--- src/rtl/morse_pkg.sv ---
// Shared Morse framing constants: code/length widths, symbol encoding and the
// default timing used by the matching transmitter.
package morse_pkg;

    localparam int MORSE_CODE_W = 8;
    localparam int MORSE_LEN_W  = 4;

    typedef enum logic {
        SYM_DOT  = 1'b0,
        SYM_DASH = 1'b1
    } sym_t;

    localparam int DEF_DOT_LEN  = 1;
    localparam int DEF_DASH_LEN = 3;
    localparam int DEF_CHAR_GAP = 3;
    localparam int DEF_WORD_GAP = 7;
    localparam int DEF_MAX_SYM  = 8;

endpackage

--- src/rtl/morse_run_cnt.sv ---
// Saturating run-length counter: counts consecutive cycles with level=1 and
// flags the first cycle of a run (rise) and the first cycle after it (fall).
module morse_run_cnt #(
    parameter int LIMIT = 4,
    parameter int CNT_W = $clog2(LIMIT + 1)
) (
    input  logic             clock,
    input  logic             reset,
    input  logic             level,
    output logic [CNT_W-1:0] count,
    output logic [CNT_W-1:0] count_nxt,
    output logic             rise,
    output logic             fall
);

    localparam logic [CNT_W-1:0] LIM = CNT_W'(LIMIT);

    always_comb begin
        count_nxt = '0;
        if (level) begin
            count_nxt = (count == LIM) ? count : count + CNT_W'(1);
        end
    end

    assign rise = level && (count == '0);
    assign fall = !level && (count != '0);

    always_ff @(posedge clock or negedge reset) begin
        if (!reset) begin
            count <= '0;
        end else begin
            count <= count_nxt;
        end
    end

endmodule

--- src/rtl/morse_decoder.sv ---
// Morse receiver: classifies LED on/off runs into dots, dashes and gaps and
// emits each character as an MSB-first code plus symbol count.
module morse_decoder
    import morse_pkg::*;
#(
    parameter int DOT_LEN  = DEF_DOT_LEN,
    parameter int DASH_LEN = DEF_DASH_LEN,
    parameter int CHAR_GAP = DEF_CHAR_GAP,
    parameter int WORD_GAP = DEF_WORD_GAP,
    parameter int MAX_SYM  = DEF_MAX_SYM
) (
    input  logic                    clock,
    input  logic                    reset,
    input  logic                    led_in,
    output logic                    char_vald,
    output logic [MORSE_CODE_W-1:0] charcode_data,
    output logic [MORSE_LEN_W-1:0]  charlen_data,
    output logic                    char_err
);

    localparam int ON_W  = $clog2(DASH_LEN + 2);
    localparam int OFF_W = $clog2(WORD_GAP + 1);

    localparam logic [ON_W-1:0]         DOT_C    = ON_W'(DOT_LEN);
    localparam logic [ON_W-1:0]         DASH_C   = ON_W'(DASH_LEN);
    localparam logic [OFF_W-1:0]        CHAR_C   = OFF_W'(CHAR_GAP);
    localparam logic [OFF_W-1:0]        WORD_C   = OFF_W'(WORD_GAP);
    localparam logic [MORSE_LEN_W-1:0]  MAX_C    = MORSE_LEN_W'(MAX_SYM);
    localparam logic [MORSE_CODE_W-1:0] CODE_MSB = {1'b1, {(MORSE_CODE_W-1){1'b0}}};

    logic [ON_W-1:0]         on_cnt, on_cnt_nxt;
    logic [OFF_W-1:0]        off_cnt, off_cnt_nxt;
    logic                    on_rise, on_fall, off_rise, off_fall;
    logic [MORSE_CODE_W-1:0] shreg, shreg_nxt;
    logic [MORSE_LEN_W-1:0]  sym_cnt, sym_nxt;
    logic                    bad, bad_nxt, armed;
    logic                    char_hit, word_hit, end_char;
    sym_t                    sym;
    logic                    unused_run_sigs;

    morse_run_cnt #(.LIMIT(DASH_LEN + 1), .CNT_W(ON_W)) u_on_run (
        .clock     (clock),
        .reset     (reset),
        .level     (led_in),
        .count     (on_cnt),
        .count_nxt (on_cnt_nxt),
        .rise      (on_rise),
        .fall      (on_fall)
    );

    morse_run_cnt #(.LIMIT(WORD_GAP), .CNT_W(OFF_W)) u_off_run (
        .clock     (clock),
        .reset     (reset),
        .level     (!led_in),
        .count     (off_cnt),
        .count_nxt (off_cnt_nxt),
        .rise      (off_rise),
        .fall      (off_fall)
    );

    assign unused_run_sigs = ^{on_cnt_nxt, on_rise, off_rise, off_fall};

    // Symbol classification folds into the same edge as end-of-character,
    // so a character ending on a short CHAR_GAP still sees its last symbol.
    always_comb begin
        sym       = (on_cnt == DASH_C) ? SYM_DASH : SYM_DOT;
        sym_nxt   = sym_cnt;
        shreg_nxt = shreg;
        bad_nxt   = bad;
        if (on_fall) begin
            if (on_cnt != DOT_C && on_cnt != DASH_C) begin
                bad_nxt = 1'b1;
            end else if (sym_cnt == MAX_C) begin
                bad_nxt = 1'b1;
            end else begin
                if (sym == SYM_DASH) begin
                    shreg_nxt = shreg | (CODE_MSB >> sym_cnt);
                end
                sym_nxt = sym_cnt + MORSE_LEN_W'(1);
            end
        end
    end

    assign char_hit = (off_cnt_nxt == CHAR_C) && (off_cnt != CHAR_C);
    assign word_hit = (off_cnt_nxt == WORD_C) && (off_cnt != WORD_C) && armed;
    assign end_char = char_hit && ((sym_nxt != '0) || bad_nxt);

    always_ff @(posedge clock or negedge reset) begin
        if (!reset) begin
            shreg         <= '0;
            sym_cnt       <= '0;
            bad           <= 1'b0;
            armed         <= 1'b0;
            char_vald     <= 1'b0;
            char_err      <= 1'b0;
            charcode_data <= '0;
            charlen_data  <= '0;
        end else begin
            char_vald <= 1'b0;
            char_err  <= 1'b0;
            shreg     <= shreg_nxt;
            sym_cnt   <= sym_nxt;
            bad       <= bad_nxt;
            if (end_char) begin
                shreg   <= '0;
                sym_cnt <= '0;
                bad     <= 1'b0;
                if (bad_nxt) begin
                    char_err <= 1'b1;
                end else begin
                    char_vald     <= 1'b1;
                    charcode_data <= shreg_nxt;
                    charlen_data  <= sym_nxt;
                    armed         <= 1'b1;
                end
            end else if (word_hit) begin
                char_vald     <= 1'b1;
                charcode_data <= '0;
                charlen_data  <= '0;
                armed         <= 1'b0;
            end
        end
    end

endmodule

--- config.mk ---
export PLATFORM = ihp-sg13g2
export DESIGN_NAME = morse_decoder
export DESIGN_NICKNAME = d
export VERILOG_FILES = /design/src/rtl/morse_pkg.sv /design/src/rtl/morse_run_cnt.sv /design/src/rtl/morse_decoder.sv
export SDC_FILE = /design/constraint.sdc
export NUM_CORES = 1
export LEC_CHECK = 0
export BUFFER_PORTS_ARGS = -buffer_cell sg13g2_buf_2
export CORE_MARGIN = 25
export CORE_UTILIZATION = 50
export CTS_CLUSTER_DIAMETER = 40
export CTS_CLUSTER_SIZE = 5
export DETAILED_ROUTE_END_ITERATION = 6
export GPL_TIMING_DRIVEN = 0
export PLACE_DENSITY = 0.72
export SYNTH_ARGS = -nofsm -noshare
export SYNTH_HDL_FRONTEND = slang
export SYNTH_SLANG_ARGS = --single-unit
--- constraint.sdc ---
create_clock -name clock -period 1.25 [get_ports clock]
set_input_delay 0.25 -clock clock [delete_from_list [all_inputs] [get_ports clock]]
set_output_delay 0.25 -clock clock [all_outputs]
set_load 0.05 [all_outputs]
# Yosys cells after proc, flatten, opt, wreduce, memory -nomap -nowiden
# Cells that the tools add are included.
# totals
ff_bits	34
latchBits	0
mem_bits_rw	0
rom_bits	0
out_inout_bits	14
wordCells	71
n_memories	0
# classes
n_addsub	3
n_mul	0
div	0
magnitude_cmp	0
eq_ne	12
n_shift	1
n_mux	32
n_bitwise	1
n_reduce_logical	12
# op_table
operator	n
two-way mux 8 bit	8
two-way mux 4 bit	7
two-way mux 1 bit	13
two-way mux 3 bit	4
== test 3 bit (second input constant)	3
OR 8 bit	1
right shift 8 x 4 -> 8 bit (first input constant)	1
adder 3 x 1 -> 3 bit (second input constant)	2
== test 3 x 2 -> 1 bit (second input constant)	2
logical AND 1 bit	6
inequality test 3 x 2 -> 1 bit (second input constant)	2
adder 4 x 1 -> 4 bit (second input constant)	1
== test 4 bit (second input constant)	1
inequality test 2 bit (second input constant)	2
nonzero test 4 bit	1
inequality test 3 x 1 -> 1 bit (second input constant)	1
inequality test 3 bit (second input constant)	1
nonzero test 3 bit	1
AND reduction 2 bit	1
nonzero test 2 bit	1
logical NOT 1 bit	1
logical OR 1 bit	1

# Logic depth before layout (Yosys ltp)
# Gate-level depths: netlist (run 1).
# depth
word_depth	9
depth_mapped	8

# Modules after synthesis
# From an unflattened synthesis (run 1), not the netlist that was laid out.
# hier_totals
cells_unflattened	160
hier_area_um2	3093.6
# by_module_without_submodules
mod	n_inst	cells_per_inst	area_per_inst_um2	seq_area_each_um2
morse_decoder	1	131	2578.3	1371.7
morse_run_cnt at u_on_run	1	15	266.7	147.0
morse_run_cnt at u_off_run	1	14	248.6	147.0

# Worst setup path after synthesis (run 1)
# OpenSTA, ideal clock, no wires.
# synth_timing
path_kind	input to register
startpoint	in led_in
endpoint	reg charcode_data[0]
arrival_ns	1.043
required_time_ns	1.132
path_slack_ns	0.089
stages	7
path_cell_list	nand2b_2 -> nor2_1 -> a221oi_1 -> nand3_1 -> buf_4 -> buf_8 -> mux2_1
# synth_via
elab_chain_cells	8
word_cells_on_any_way	19
classes_between	3 x eq/ne; 6 x mux; 10 x reduce/logical
# synth_lines
item	line_no	text
from (decl)	morse_decoder.sv:14	input logic led_in,
logical NOT 1 bit	morse_run_cnt.sv:26	assign fall = !level && (count != '0);
logical AND 1 bit	morse_run_cnt.sv:26	
two-way mux 4 bit	morse_decoder.sv:70	if (on_fall) begin
nonzero test 4 bit	morse_decoder.sv:86	assign end_char = char_hit && ((sym_nxt != '0) || bad_nxt);
logical OR 1 bit	morse_decoder.sv:86	
logical AND 1 bit	morse_decoder.sv:86	
inequality test 2 bit (no source line) / nonzero test 2 bit (equally long branches)	n/a	
AND reduction 2 bit (no source line)	n/a	
to (signal assigned)	morse_decoder.sv:112	charcode_data <= shreg_nxt;
to (decl)	morse_decoder.sv:16	output logic [MORSE_CODE_W-1:0] charcode_data,
# Parallel ways exist; a longest one is shown, timed or not. The select of a mux whose other input is x is not followed.
# A chain may end at the register's enable or synchronous reset.

# Worst setup path in the final report (run 1)
# layout_timing
startpoint	reg sym_cnt[0]
endpoint	reg charcode_data[6]
# layout_via
elab_chain_cells	9
word_cells_on_any_way	22
classes_between	1 x add/sub; 2 x eq/ne; 1 x shift; 12 x mux; 1 x bitwise; 5 x reduce/logical
# layout_lines
item	line_no	text
from (decl)	morse_decoder.sv:35	logic [MORSE_LEN_W-1:0] sym_cnt, sym_nxt;
from (signal assigned)	morse_decoder.sv:102	sym_cnt <= sym_nxt;
adder 4 x 1 -> 4 bit / == test 4 bit (equally long branches)	morse_decoder.sv:79, morse_decoder.sv:73	
two-way mux 4 bit	morse_decoder.sv:73	end else if (sym_cnt == MAX_C) begin
two-way mux 4 bit	morse_decoder.sv:71	if (on_cnt != DOT_C && on_cnt != DASH_C) begin
two-way mux 4 bit	morse_decoder.sv:70	
nonzero test 4 bit	morse_decoder.sv:86	
logical OR 1 bit	morse_decoder.sv:86	
logical AND 1 bit	morse_decoder.sv:86	
inequality test 2 bit (no source line) / nonzero test 2 bit (equally long branches)	n/a	
AND reduction 2 bit (no source line)	n/a	
# Parallel ways exist; a longest one is shown, timed or not. The select of a mux whose other input is x is not followed.

==> implementation parameters, run 1 <==
Parameter                              Value

Timing
  Final Cycle Share    104%
  Minimum clock period after layout    around 1.3 ns
  Max-slew violations    0
  Final count of negative-setup-slack endpoints    12
  Max-fanout violation count    0
  PnR worst setup slack    -0.0479 ns
  Fin Clk Skew    0.00402 ns
  RSZ-0062 raised after global routing    true
  Final Hold Violating Endpoints    0
  Measured slew at the worst slew-check pin    0.261 ns
  Relative slew slack    about nine tenths
  Max frequency    770 MHz

Worst setup path
  Critical path data required time    ~1.3 ns
  Max incr delay on CP    0.19 ns
  Slowest CP cell    dfrbpq_1
  Cells traversed along the worst timing path    buf_2 > buf_8 > nand4_1 > nor3_2 > nor2b_1 > nand3_1 > buf_4 > buf_8 > buf_16 > mux2_1
  Family with the most delay on the worst path    simple AND/OR/NAND/NOR gates
  Most common cell on crit path    buf_8
  Endpoint kind of the worst setup timing path    flop
  CP bufs+invs    5
  Kind of start point of the critical path    flop
  Data arrival at the endpoint of the critical path    1.39 ns
  Crit-path max FO    8
  Worst Setup Path Type    flop to flop

Placement
  Placed insts    170
  Sum of net half-perimeters after detailed placement    3360 µm
  Placer congestion estimate    0.476
  Count of buffers from port buffering    16

Layout
  Area delta synth->final    22.6%
  Layout filler cell count    roughly 260
  Share of final-layout standard cells stronger than drive strength 1    between 20% and 30%
  Final nets    200
  Final non-filler cell total    201
  # diodes    0
  Layout Utilization    64.9%

Logic synthesis
  Top-area cell type share of the netlist area    about three fifths
  Portion of the post-synthesis area used by sequential elements    58.9%
  Post-synthesis cell type with the largest combined area    dfrbpq_1
  Flops & latches, synth    34
  Synth Warn #    1
  Netlist area before placement    2830 µm²
  Number of nets produced by synthesis    148
  Largest cells by area after synthesis    dfrbpq_1 (59%), mux2_1 (7.7%), and2_1 (5.8%), a21o_1 (4.0%), nor2b_1 (3.8%)
  Post-synthesis cell type count    25
  Number of instances in the synthesized netlist    ~150
  Synthesized area per cell    a little under 20 µm²

Clocking
  Clock Sinks    34
  CTS clock-pin slew for the worst setup and hold paths    0.04 ns
  Bufs on Longest Clock Path    2
  Number of clock buffers inserted by TritonCTS    9
  Clock latency of the later-clocked register in the worst-skew pair    0.21 ns
  Cell chosen for the clock root    buf_4
  TritonCTS clock tree    done
  Total number of H-tree levels    3

Routing
  Antenna Nets Post-Route    0
  Via count    1,260
  Drc violations    0
  1st-pass router iterations    4
  Avg WL per Cell    26.0 µm
  Routed wire length    5230 µm
  Detailed-route vias per instance    about 6.3
  Drt initial violations    83

Global routing
  Remaining Overflow, GRT    0
  Maximum number of pins on one net before global-route repair    9
  Number of antenna violations at the first check in global routing    0
  Number of global-route vias before repair    ~1,200
  Global-route usage over all layers    4.50%
  Wire length of the first global-routing pass    7830 µm

Pwr
  Cell area power density    877 nW/µm²
  Leak pwr    0.140 µW
  Worst-case vdd ir drop    0.00600 V

Status
  Failing checks    negative setup slack
  Status    complete, but fails checks

Floorplanning
  Starting utilization of the core area    52.9%
  Die Footprint    15,700 µm²
  Vertical die dimension    125 µm
  Area of the placeable core    5340 µm²
  Tapcells inserted    0
  Top-Level Pins    17
  DIE WIDTH    125 µm
  Row count    19

Run
  Number of max-cap violations    0

Worst hold path
  Worst min-delay path class    input pin to flop
[cell usage after synthesis, drive strengths merged]
| master | instances |
|---|---|
| and2 | 18 |
| nand2 | 8 |
| nand4 | 2 |
| nand2b | 5 |
| buf | 6 |
| nor2 | 10 |
| o21ai | 2 |
| nor4 | 3 |
| a21oi | 6 |
| xor2 | 1 |
| xnor2 | 3 |
| dfrbpq | 34 |
| inv | 5 |
| nand3 | 2 |
| a21o | 9 |
| and3 | 1 |
| a221oi | 1 |
| nor2b | 12 |
| mux2 | 12 |
| nand3b | 1 |
| nor3 | 4 |
[layout make-up]
cell class / instances / area (µm²) / area share, %
sequential: 34 / 1670 / 48.3
multi-input combinational: 100 / 1120 / 32.4
timing repair buffer: 42 / 414 / 11.9
clock buffer: 9 / 131 / 3.77
buffer: 5 / 61.7 / 1.78
clock inverter: 6 / 32.7 / 0.942
inverter: 5 / 29.0 / 0.837
[metal layers]
metal	track usage (%)	up-vias	wire, µm
Metal2	11.6	592	2670
Metal1	-	621	-
Metal4	0	0	277
Metal5	0	-	0
Metal3	6.95	47	2280
[through the flow]
stage | hold slack, ns | setup TNS (ns) | power, µW | cell area (µm²) | worst slack [ns]
global route | 0.201 | -1.06 | 3160 | 3470 | -0.112
global placement | 0.285 | -2.80 | 2350 | 2970 | -0.171
finish | 0.208 | -0.265 | 3040 | 3470 | -0.0479
CTS | 0.191 | 0 | 2980 | 3290 | 0.000755
detailed placement | 0.287 | -5.18 | 2390 | 3040 | -0.418
floorplan | 0.266 | 0 | 2220 | 2830 | 0.0893
[where the power goes]
| group | internal, µW | switching (µW) | total, µW |
|---|---|---|---|
| Sequential | 1750 | 77.4 | 1820 |
| Clock | 278 | 256 | 534 |
| Combinational | 309 | 373 | 682 |
[registers in the layout, summed over array words and instances, names as in the netlist]
signal,count
armed,1
bad,1
char_err,1
char_vald,1
charcode_data,8
charlen_data,4
shreg,8
sym_cnt,4
u_off_run.count,3
u_on_run.count,3
[repair_timing]
item | CTS | global route
setup buffers | 5 | 12
hold buffers | 0 | 0
pin swaps | 3 | 5
endpoints found under the setup margin | 22 | 22
resized for setup | 12 | 13
[cell usage in the layout, fill, tap and decap left out]
cell type	n
mux2_1	12
nor2_2	1
nand2b_1	4
nor3_2	2
inv_1	10
nand3b_1	1
a21oi_1	5
nand2_2	1
and3_1	1
a221oi_1	1
xor2_1	1
and2_1	18
buf_4	11
nor3_1	2
nand2b_2	1
nor4_2	3
buf_1	23
nand3_1	2
nand4_1	2
xnor2_1	3
inv_2	1
nor2_1	9
buf_16	1
nor2b_1	12
nand2_1	7
buf_2	18
o21ai_1	2
dfrbpq_2	5
a21o_1	9
a21oi_2	1
dfrbpq_1	29
buf_8	3
[final timing paths]
path | start | to | slack (ns) | cells past startpoint
worst max-delay path | sym_cnt[0] | charcode_data[6] | -0.05 | 10
worst min-delay path | led_in | u_off_run.count[0] | 0.21 | 2
worst max register to register | sym_cnt[0] | charcode_data[6] | -0.05 | 10
worst min register to register | armed | armed | 0.30 | 2
max in group asynchronous | reset | shreg[2] | 0.50 | 3
min in group asynchronous | reset | u_off_run.count[1] | 0.37 | 2
[cell families after synthesis]
family                    count (synthesis)  synth area share (%)
xor gates and xnor gates                  4                  2.05
muxes                                    12                  7.70
AOI/OAI and AO/OA                        18                  7.12
DFF                                      34                  58.9
and+or+nand+nor                          66                  20.8
buffers and inverters                    11                  3.46
(Power assumes the default switching activity.)
==> inputs of run 2 (changes only) <==
--- a/config.mk
+++ b/config.mk
@@ -12,7 +12,7 @@
 export CTS_CLUSTER_SIZE = 5
 export DETAILED_ROUTE_END_ITERATION = 6
 export GPL_TIMING_DRIVEN = 0
-export PLACE_DENSITY = 0.72
+export PLACE_DENSITY = 0.75
 export SYNTH_ARGS = -nofsm -noshare
 export SYNTH_HDL_FRONTEND = slang
 export SYNTH_SLANG_ARGS = --single-unit
==> constraint.sdc (replaced) <==
create_clock -name clock -period 1.1 [get_ports clock]
set_input_delay 0.22 -clock clock [delete_from_list [all_inputs] [get_ports clock]]
set_output_delay 0.22 -clock clock [all_outputs]
set_load 0.05 [all_outputs]
==> run 2 against run 1 <==
Compared with the run above: the flow still finishes with violations (negative setup slack); flip-flop and latch count did not move; highest routed layer unchanged; core utilization rose by 0.75 points; largest power group unchanged; clock-buffer cell count stayed put; via count down 2.1%; global-route usage up 0.32 points; critical endpoint is now charcode_data[5]; die area stayed put.
==> implementation parameters, run 2 (synthesis gave the netlist of run 1 again) <==
Parameter                              Value

Routing
  DR WL Metal3    ~2100 µm
  Routed wire length    4990 µm
  Drc violations    0
  Via count    between 1,000 and 1,500
  Routed wl Metal4    ~300 µm
  Avg WL per Cell    25.1 µm
  Detailed-route vias per instance    between 6 and 7
  1st-pass router iterations    4
  Antenna Nets Post-Route    0
  Metal2 layer wirelength in the final routing    2610 µm
  Drt initial violations    160

Pwr
  Share of power burned in registers    59.6%
  Switching power share of the total    about 23%
  Worst-case vdd ir drop    ~0.007 V
  Internal    2680 µW
  Sw Pwr    792 µW
  Leak pwr    0.139 µW
  Part of the total power dissipated in the clock network    between 15 and 20%
  Logic pwr share    23.0%
  Cell area power density    a little under 1000 nW/µm²

Placement
  Placer congestion estimate    0.488
  Worst setup slack after placement    -0.518 ns
  Placed insts    170
  Sum of net half-perimeters after detailed placement    3360 µm
  Count of buffers from port buffering    16
  Placement-stage cell area    3060 µm²

Timing
  Fin Clk Skew    around 0.0048 ns
  Minimum clock period after layout    about 1.3 ns
  Max-fanout violation count    0
  PnR worst setup slack    -0.179 ns
  Final Cycle Share    116%
  Max frequency    around 780 MHz
  Final Hold Violating Endpoints    0
  Final count of negative-setup-slack endpoints    22
  Relative slew slack    90.6%
  Measured slew at the worst slew-check pin    0.235 ns
  RSZ-0062 raised after global routing    true
  Max-slew violations    0

Layout
  Final nets    198
  Largest registers    charcode_data x8, shreg x8
  Share of final-layout standard cells stronger than drive strength 1    about a quarter
  Layout filler cell count    256
  Area delta synth->final    24.0%
  Leading cell type in the layout, fill and taps excluded    dfrbpq_1
  # diodes    0
  Final non-filler cell total    199
  Finished layout cell area    3510 µm²
  Commonest non-fill, non-tap cells in the layout    dfrbpq_1 (30), buf_1 (21), and2_1 (18), buf_2 (18), mux2_1 (12)

Worst setup path
  Most common cell on crit path    buf_16
  End of the worst register-to-register path    charcode_data[5]
  FF-to-FF path depth    9
  Crit-path max FO    8
  Data arrival at the endpoint of the critical path    1.38 ns
  Origin of the critical flop-to-flop path    sym_cnt[0]
  Setup slack, reg-to-reg    -0.18 ns
  Endpoint kind of the worst setup timing path    flop
  Max incr delay on CP    0.21 ns
  Worst Setup Path Type    flop to flop
  Critical path data required time    between 1 and 1.5 ns
  Slowest CP cell    a221oi_1
  Family with the most delay on the worst path    buffers and inverters
  CP bufs+invs    5
  Cells traversed along the worst timing path    buf_8 > buf_1 > nor2_2 > a221oi_1 > nand3_1 > buf_4 > buf_16 > buf_16 > mux2_1
  Kind of start point of the critical path    flop

Clocking
  Clock latency of the later-clocked register in the worst-skew pair    0.22 ns
  Total number of H-tree levels    3
  Bufs on Longest Clock Path    2
  Clock Sinks    34
  Number of buffers inserted by hold repair at cts    0
  CTS clock-pin slew for the worst setup and hold paths    0.04 ns
  TritonCTS clock tree    done
  Number of clock buffers inserted by TritonCTS    9
  Cell chosen for the clock root    buf_4

Floorplanning
  Row count    19
  Vertical die dimension    125 µm
  DIE WIDTH    roughly 130 µm
  Area of the placeable core    5340 µm²
  Tapcells inserted    0
  Top-Level Pins    17
  Starting utilization of the core area    52.9%
  Die Footprint    15,700 µm²

Status
  Failing checks    negative setup slack
  Status    complete, but fails checks

Global routing
  Global-route usage over all layers    4.82%
  Wire length of the first global-routing pass    ~8300 µm
  Remaining Overflow, GRT    0
  Number of antenna violations at the first check in global routing    0
  Maximum number of pins on one net before global-route repair    9
  Number of global-route vias before repair    1,252

Worst hold path
  Hold Crit Depth    2
  Worst min-delay path class    input pin to flop
  Terminating pin of the worst hold path    u_off_run.count[0]
  Hold Startpoint    led_in

Run
  Number of max-cap violations    0
## run 2: cell types whose count changed in the layout (fill, tap and decap cells not counted), sizes merged
cell	change
buf	-2
## run 2: final cells by class
type / instances / area [µm²] / share of cell area, %
flip-flops and latches: 34 / 1670 / 47.7
multi-input cells: 100 / 1130 / 32.2
repair buffers: 40 / 415 / 11.8
clock buffers: 9 / 131 / 3.72
plain buffers: 5 / 98.0 / 2.79
clock inverters: 6 / 32.7 / 0.931
inverters: 5 / 27.2 / 0.776
## run 2: worst reg2reg max path, stage delays in order (launching register included)
cell	delay, ns
dfrbpq_2	0.20
buf_8	0.08
buf_1	0.09
nor2_2	0.04
a221oi_1	0.21
nand3_1	0.14
buf_4	0.12
buf_16	0.08
buf_16	0.07
mux2_1	0.13
## run 2: how the worst max path moves through the flow
| stage | start | end | cells after the start |
|---|---|---|---|
| after floorplan | led_in | charcode_data[0] | 7 |
| after global placement | led_in | shreg[7] | 6 |
| after detailed placement | sym_cnt[1] | charcode_data[5] | 9 |
| after CTS | sym_cnt[0] | charcode_data[5] | 10 |
| after global routing | sym_cnt[0] | charcode_data[5] | 9 |
| final | sym_cnt[0] | charcode_data[5] | 9 |
## run 2: through the flow
stage | total power (µW) | TNS [ns] | util [%] | hold WS (ns)
2_1_floorplan | 2530 | -0.107 | - | 0.266
3_3_place_gp | 2680 | -5.08 | 56.1 | 0.283
3_5_place_dp | 2720 | -7.70 | 57.4 | 0.287
4_1_cts | 3460 | -1.31 | 64.9 | 0.173
5_1_grt | 3630 | -3.95 | 65.6 | 0.168
6_report | 3480 | -2.50 | 65.6 | 0.181
## run 2: repair_timing
item,in CTS,in global routing
pin swaps,6,4
endpoints found under the setup margin,22,23
setup buffers,12,4
resized for setup,21,5
## run 2: power groups by stage
stage	Sequential, µW	Clock, µW	Combinational (µW)
finish	2070	602	801
global route	2090	679	860
floorplan	2200	0	334
CTS	2070	618	778
detailed placement	2070	0	652
global placement	2060	0	621
## run 2: per-layer routing
layer	GRT usage [%]	share of wire, %	vias up
Metal5	0	0	-
Metal4	0.296	6.0	0
Metal3	7.02	42	49
Metal2	12.7	52	569
Metal1	-	-	616
==> inputs of run 3 (changes only) <==
--- a/config.mk
+++ b/config.mk
@@ -5,7 +5,7 @@
 export SDC_FILE = /design/constraint.sdc
 export NUM_CORES = 1
 export LEC_CHECK = 0
-export BUFFER_PORTS_ARGS = -buffer_cell sg13g2_buf_2
+export BUFFER_PORTS_ARGS = -buffer_cell sg13g2_buf_4
 export CORE_MARGIN = 25
 export CORE_UTILIZATION = 50
 export CTS_CLUSTER_DIAMETER = 40
==> run 3 against run 2 <==
Compared with the run above: flip-flop and latch count unchanged; clock power grew 1%; critical endpoint is now charlen_data[2]; via count grew 0.32%; sequential power is essentially flat; sequential share of layout area shrank 1.8 points; final cell count grew 4.5%; die area unchanged; highest routed layer unchanged; core utilization grew 2.8 points; critical path type unchanged; critical path depth did not move; the flow still finishes with violations (negative setup slack); global-route usage is essentially flat.
==> implementation parameters, run 3 (synthesis gave the netlist of run 1 again) <==
Parameter                              Value

Status
  Status    complete, but fails checks
  Failing checks    negative setup slack

Placement
  Placer congestion estimate    0.488
  Sum of net half-perimeters after detailed placement    3450 µm
  Placement-stage cell area    approximately 3200 µm²
  Placed insts    170
  Count of buffers from port buffering    16

Routing
  Drt initial violations    115
  Detailed-route vias per instance    slightly below 6
  Antenna Nets Post-Route    0
  Avg WL per Cell    24.4 µm
  Via count    1,238
  Routed wire length    around 5100 µm
  Drc violations    0
  1st-pass router iterations    4

Clocking
  Bufs on Longest Clock Path    2
  Total number of H-tree levels    3
  Number of buffers inserted by hold repair at cts    0
  Number of clock buffers inserted by TritonCTS    9
  CTS clock-pin slew for the worst setup and hold paths    0.04 ns
  Clock latency of the later-clocked register in the worst-skew pair    between 0.2 and 0.25 ns
  TritonCTS clock tree    done
  Cell chosen for the clock root    buf_4
  Clock Sinks    34

Global routing
  Maximum number of pins on one net before global-route repair    9
  Number of antenna violations at the first check in global routing    0
  Number of global-route vias before repair    ~1,300
  Remaining Overflow, GRT    0
  Global-route usage over all layers    4.86%
  Wire length of the first global-routing pass    8430 µm

Worst setup path
  Slowest CP cell    dfrbpq_2
  Worst Setup Path Type    flop to flop
  Cells traversed along the worst timing path    buf_1 > nor4_2 > o21ai_1 > nor2b_1 > nand3_1 > buf_4 > buf_16 > buf_1 > mux2_1
  Most common cell on crit path    buf_1
  Critical path data required time    1.20 ns
  Max incr delay on CP    0.21 ns
  CP bufs+invs    4
  Kind of start point of the critical path    flop
  Endpoint kind of the worst setup timing path    flop
  Crit-path max FO    3
  Family with the most delay on the worst path    buffers and inverters
  Data arrival at the endpoint of the critical path    1.30 ns

Layout
  Area delta synth->final    29.2%
  Final nets    207
  # diodes    0
  Leading cell type in the layout, fill and taps excluded    dfrbpq_1
  Final non-filler cell total    ~210
  Share of final-layout standard cells stronger than drive strength 1    ~27%
  Largest registers    charcode_data x8, shreg x8
  Finished layout cell area    3660 µm²
  Layout Utilization    68.4%
  Commonest non-fill, non-tap cells in the layout    dfrbpq_1 (28), buf_1 (26), buf_4 (26), and2_1 (18), mux2_1 (12)

Timing
  Final-layout worst hold slack    0.155 ns
  RSZ-0062 raised after global routing    true
  Final Hold Violating Endpoints    0
  Minimum clock period after layout    1.19 ns
  Max-slew violations    0
  Max-fanout violation count    0
  Final Cycle Share    109%
  PnR worst setup slack    -0.0940 ns
  Fin Clk Skew    0.00342 ns
  Final count of negative-setup-slack endpoints    14
  Max frequency    837 MHz
  Relative slew slack    90.9%
  Measured slew at the worst slew-check pin    0.229 ns

Floorplanning
  Vertical die dimension    125 µm
  Die Footprint    around 16,000 µm²
  Tapcells inserted    0
  DIE WIDTH    125 µm
  Top-Level Pins    17
  Row count    19
  Starting utilization of the core area    a little over half
  Area of the placeable core    5340 µm²

Pwr
  Internal    2720 µW
  Share of power burned in registers    59.0%
  Tot Pwr    3530 µW
  Worst-case vdd ir drop    0.00714 V
  Cell area power density    965 nW/µm²
  Leak pwr    0.135 µW
  Part of the total power dissipated in the clock network    around 17%
  Sw Pwr    810 µW
  Logic pwr share    23.7%
  Switching power share of the total    23.0%

Run
  Number of max-cap violations    0

Worst hold path
  Worst min-delay path class    input pin to flop
[run 3: power groups by stage]
stage	Sequential, µW	Clock, µW	Combinational [µW]
after floorplan	2200	0	334
after global placement	2070	0	659
after detailed placement	2080	0	690
after CTS	2080	627	860
after global routing	2090	694	909
final	2080	610	837
[run 3: worst paths after layout]
| kind | from | end | slack [ns] | cells after the start |
|---|---|---|---|---|
| min in group asynchronous | reset | shreg[7] | 0.36 | 2 |
| worst min-delay path | led_in | u_off_run.count[0] | 0.16 | 2 |
| max in group asynchronous | reset | shreg[2] | 0.18 | 4 |
| worst max register to register | sym_cnt[0] | charlen_data[2] | -0.09 | 9 |
| worst min register to register | armed | armed | 0.29 | 2 |
| worst max-delay path | sym_cnt[0] | charlen_data[2] | -0.09 | 9 |
[run 3: through the flow]
step / TNS (ns) / setup WS, ns
6_report: -1.01 / -0.0940
3_5_place_dp: -7.72 / -0.513
5_1_grt: -2.47 / -0.173
4_1_cts: -0.943 / -0.0993
3_3_place_gp: -4.65 / -0.296
2_1_floorplan: -0.107 / -0.0133
[run 3: timing repair]
action,CTS,global route
resized for setup,24,9
endpoints found under the setup margin,22,23
gates cloned,0,0
setup buffers,19,10
pin swaps,7,4
[run 3: final cells by class]
cell class / count / area [µm²]
timing repair buffer: 49 / 553
buffer: 5 / 98.0
inverter: 5 / 29.0
sequential: 34 / 1680
fill: 232 / 1690
clock buffer: 9 / 131
clock inverter: 6 / 32.7
multi-input combinational: 100 / 1140
[run 3: routing by layer]
| layer | wire length (µm) | vias up | track usage [%] |
|---|---|---|---|
| Metal1 | - | 635 | - |
| Metal2 | 2740 | 570 | 12.7 |
| Metal3 | 2110 | 33 | 6.99 |
| Metal4 | 228 | 0 | 0.473 |
| Metal5 | 0 | - | 0 |
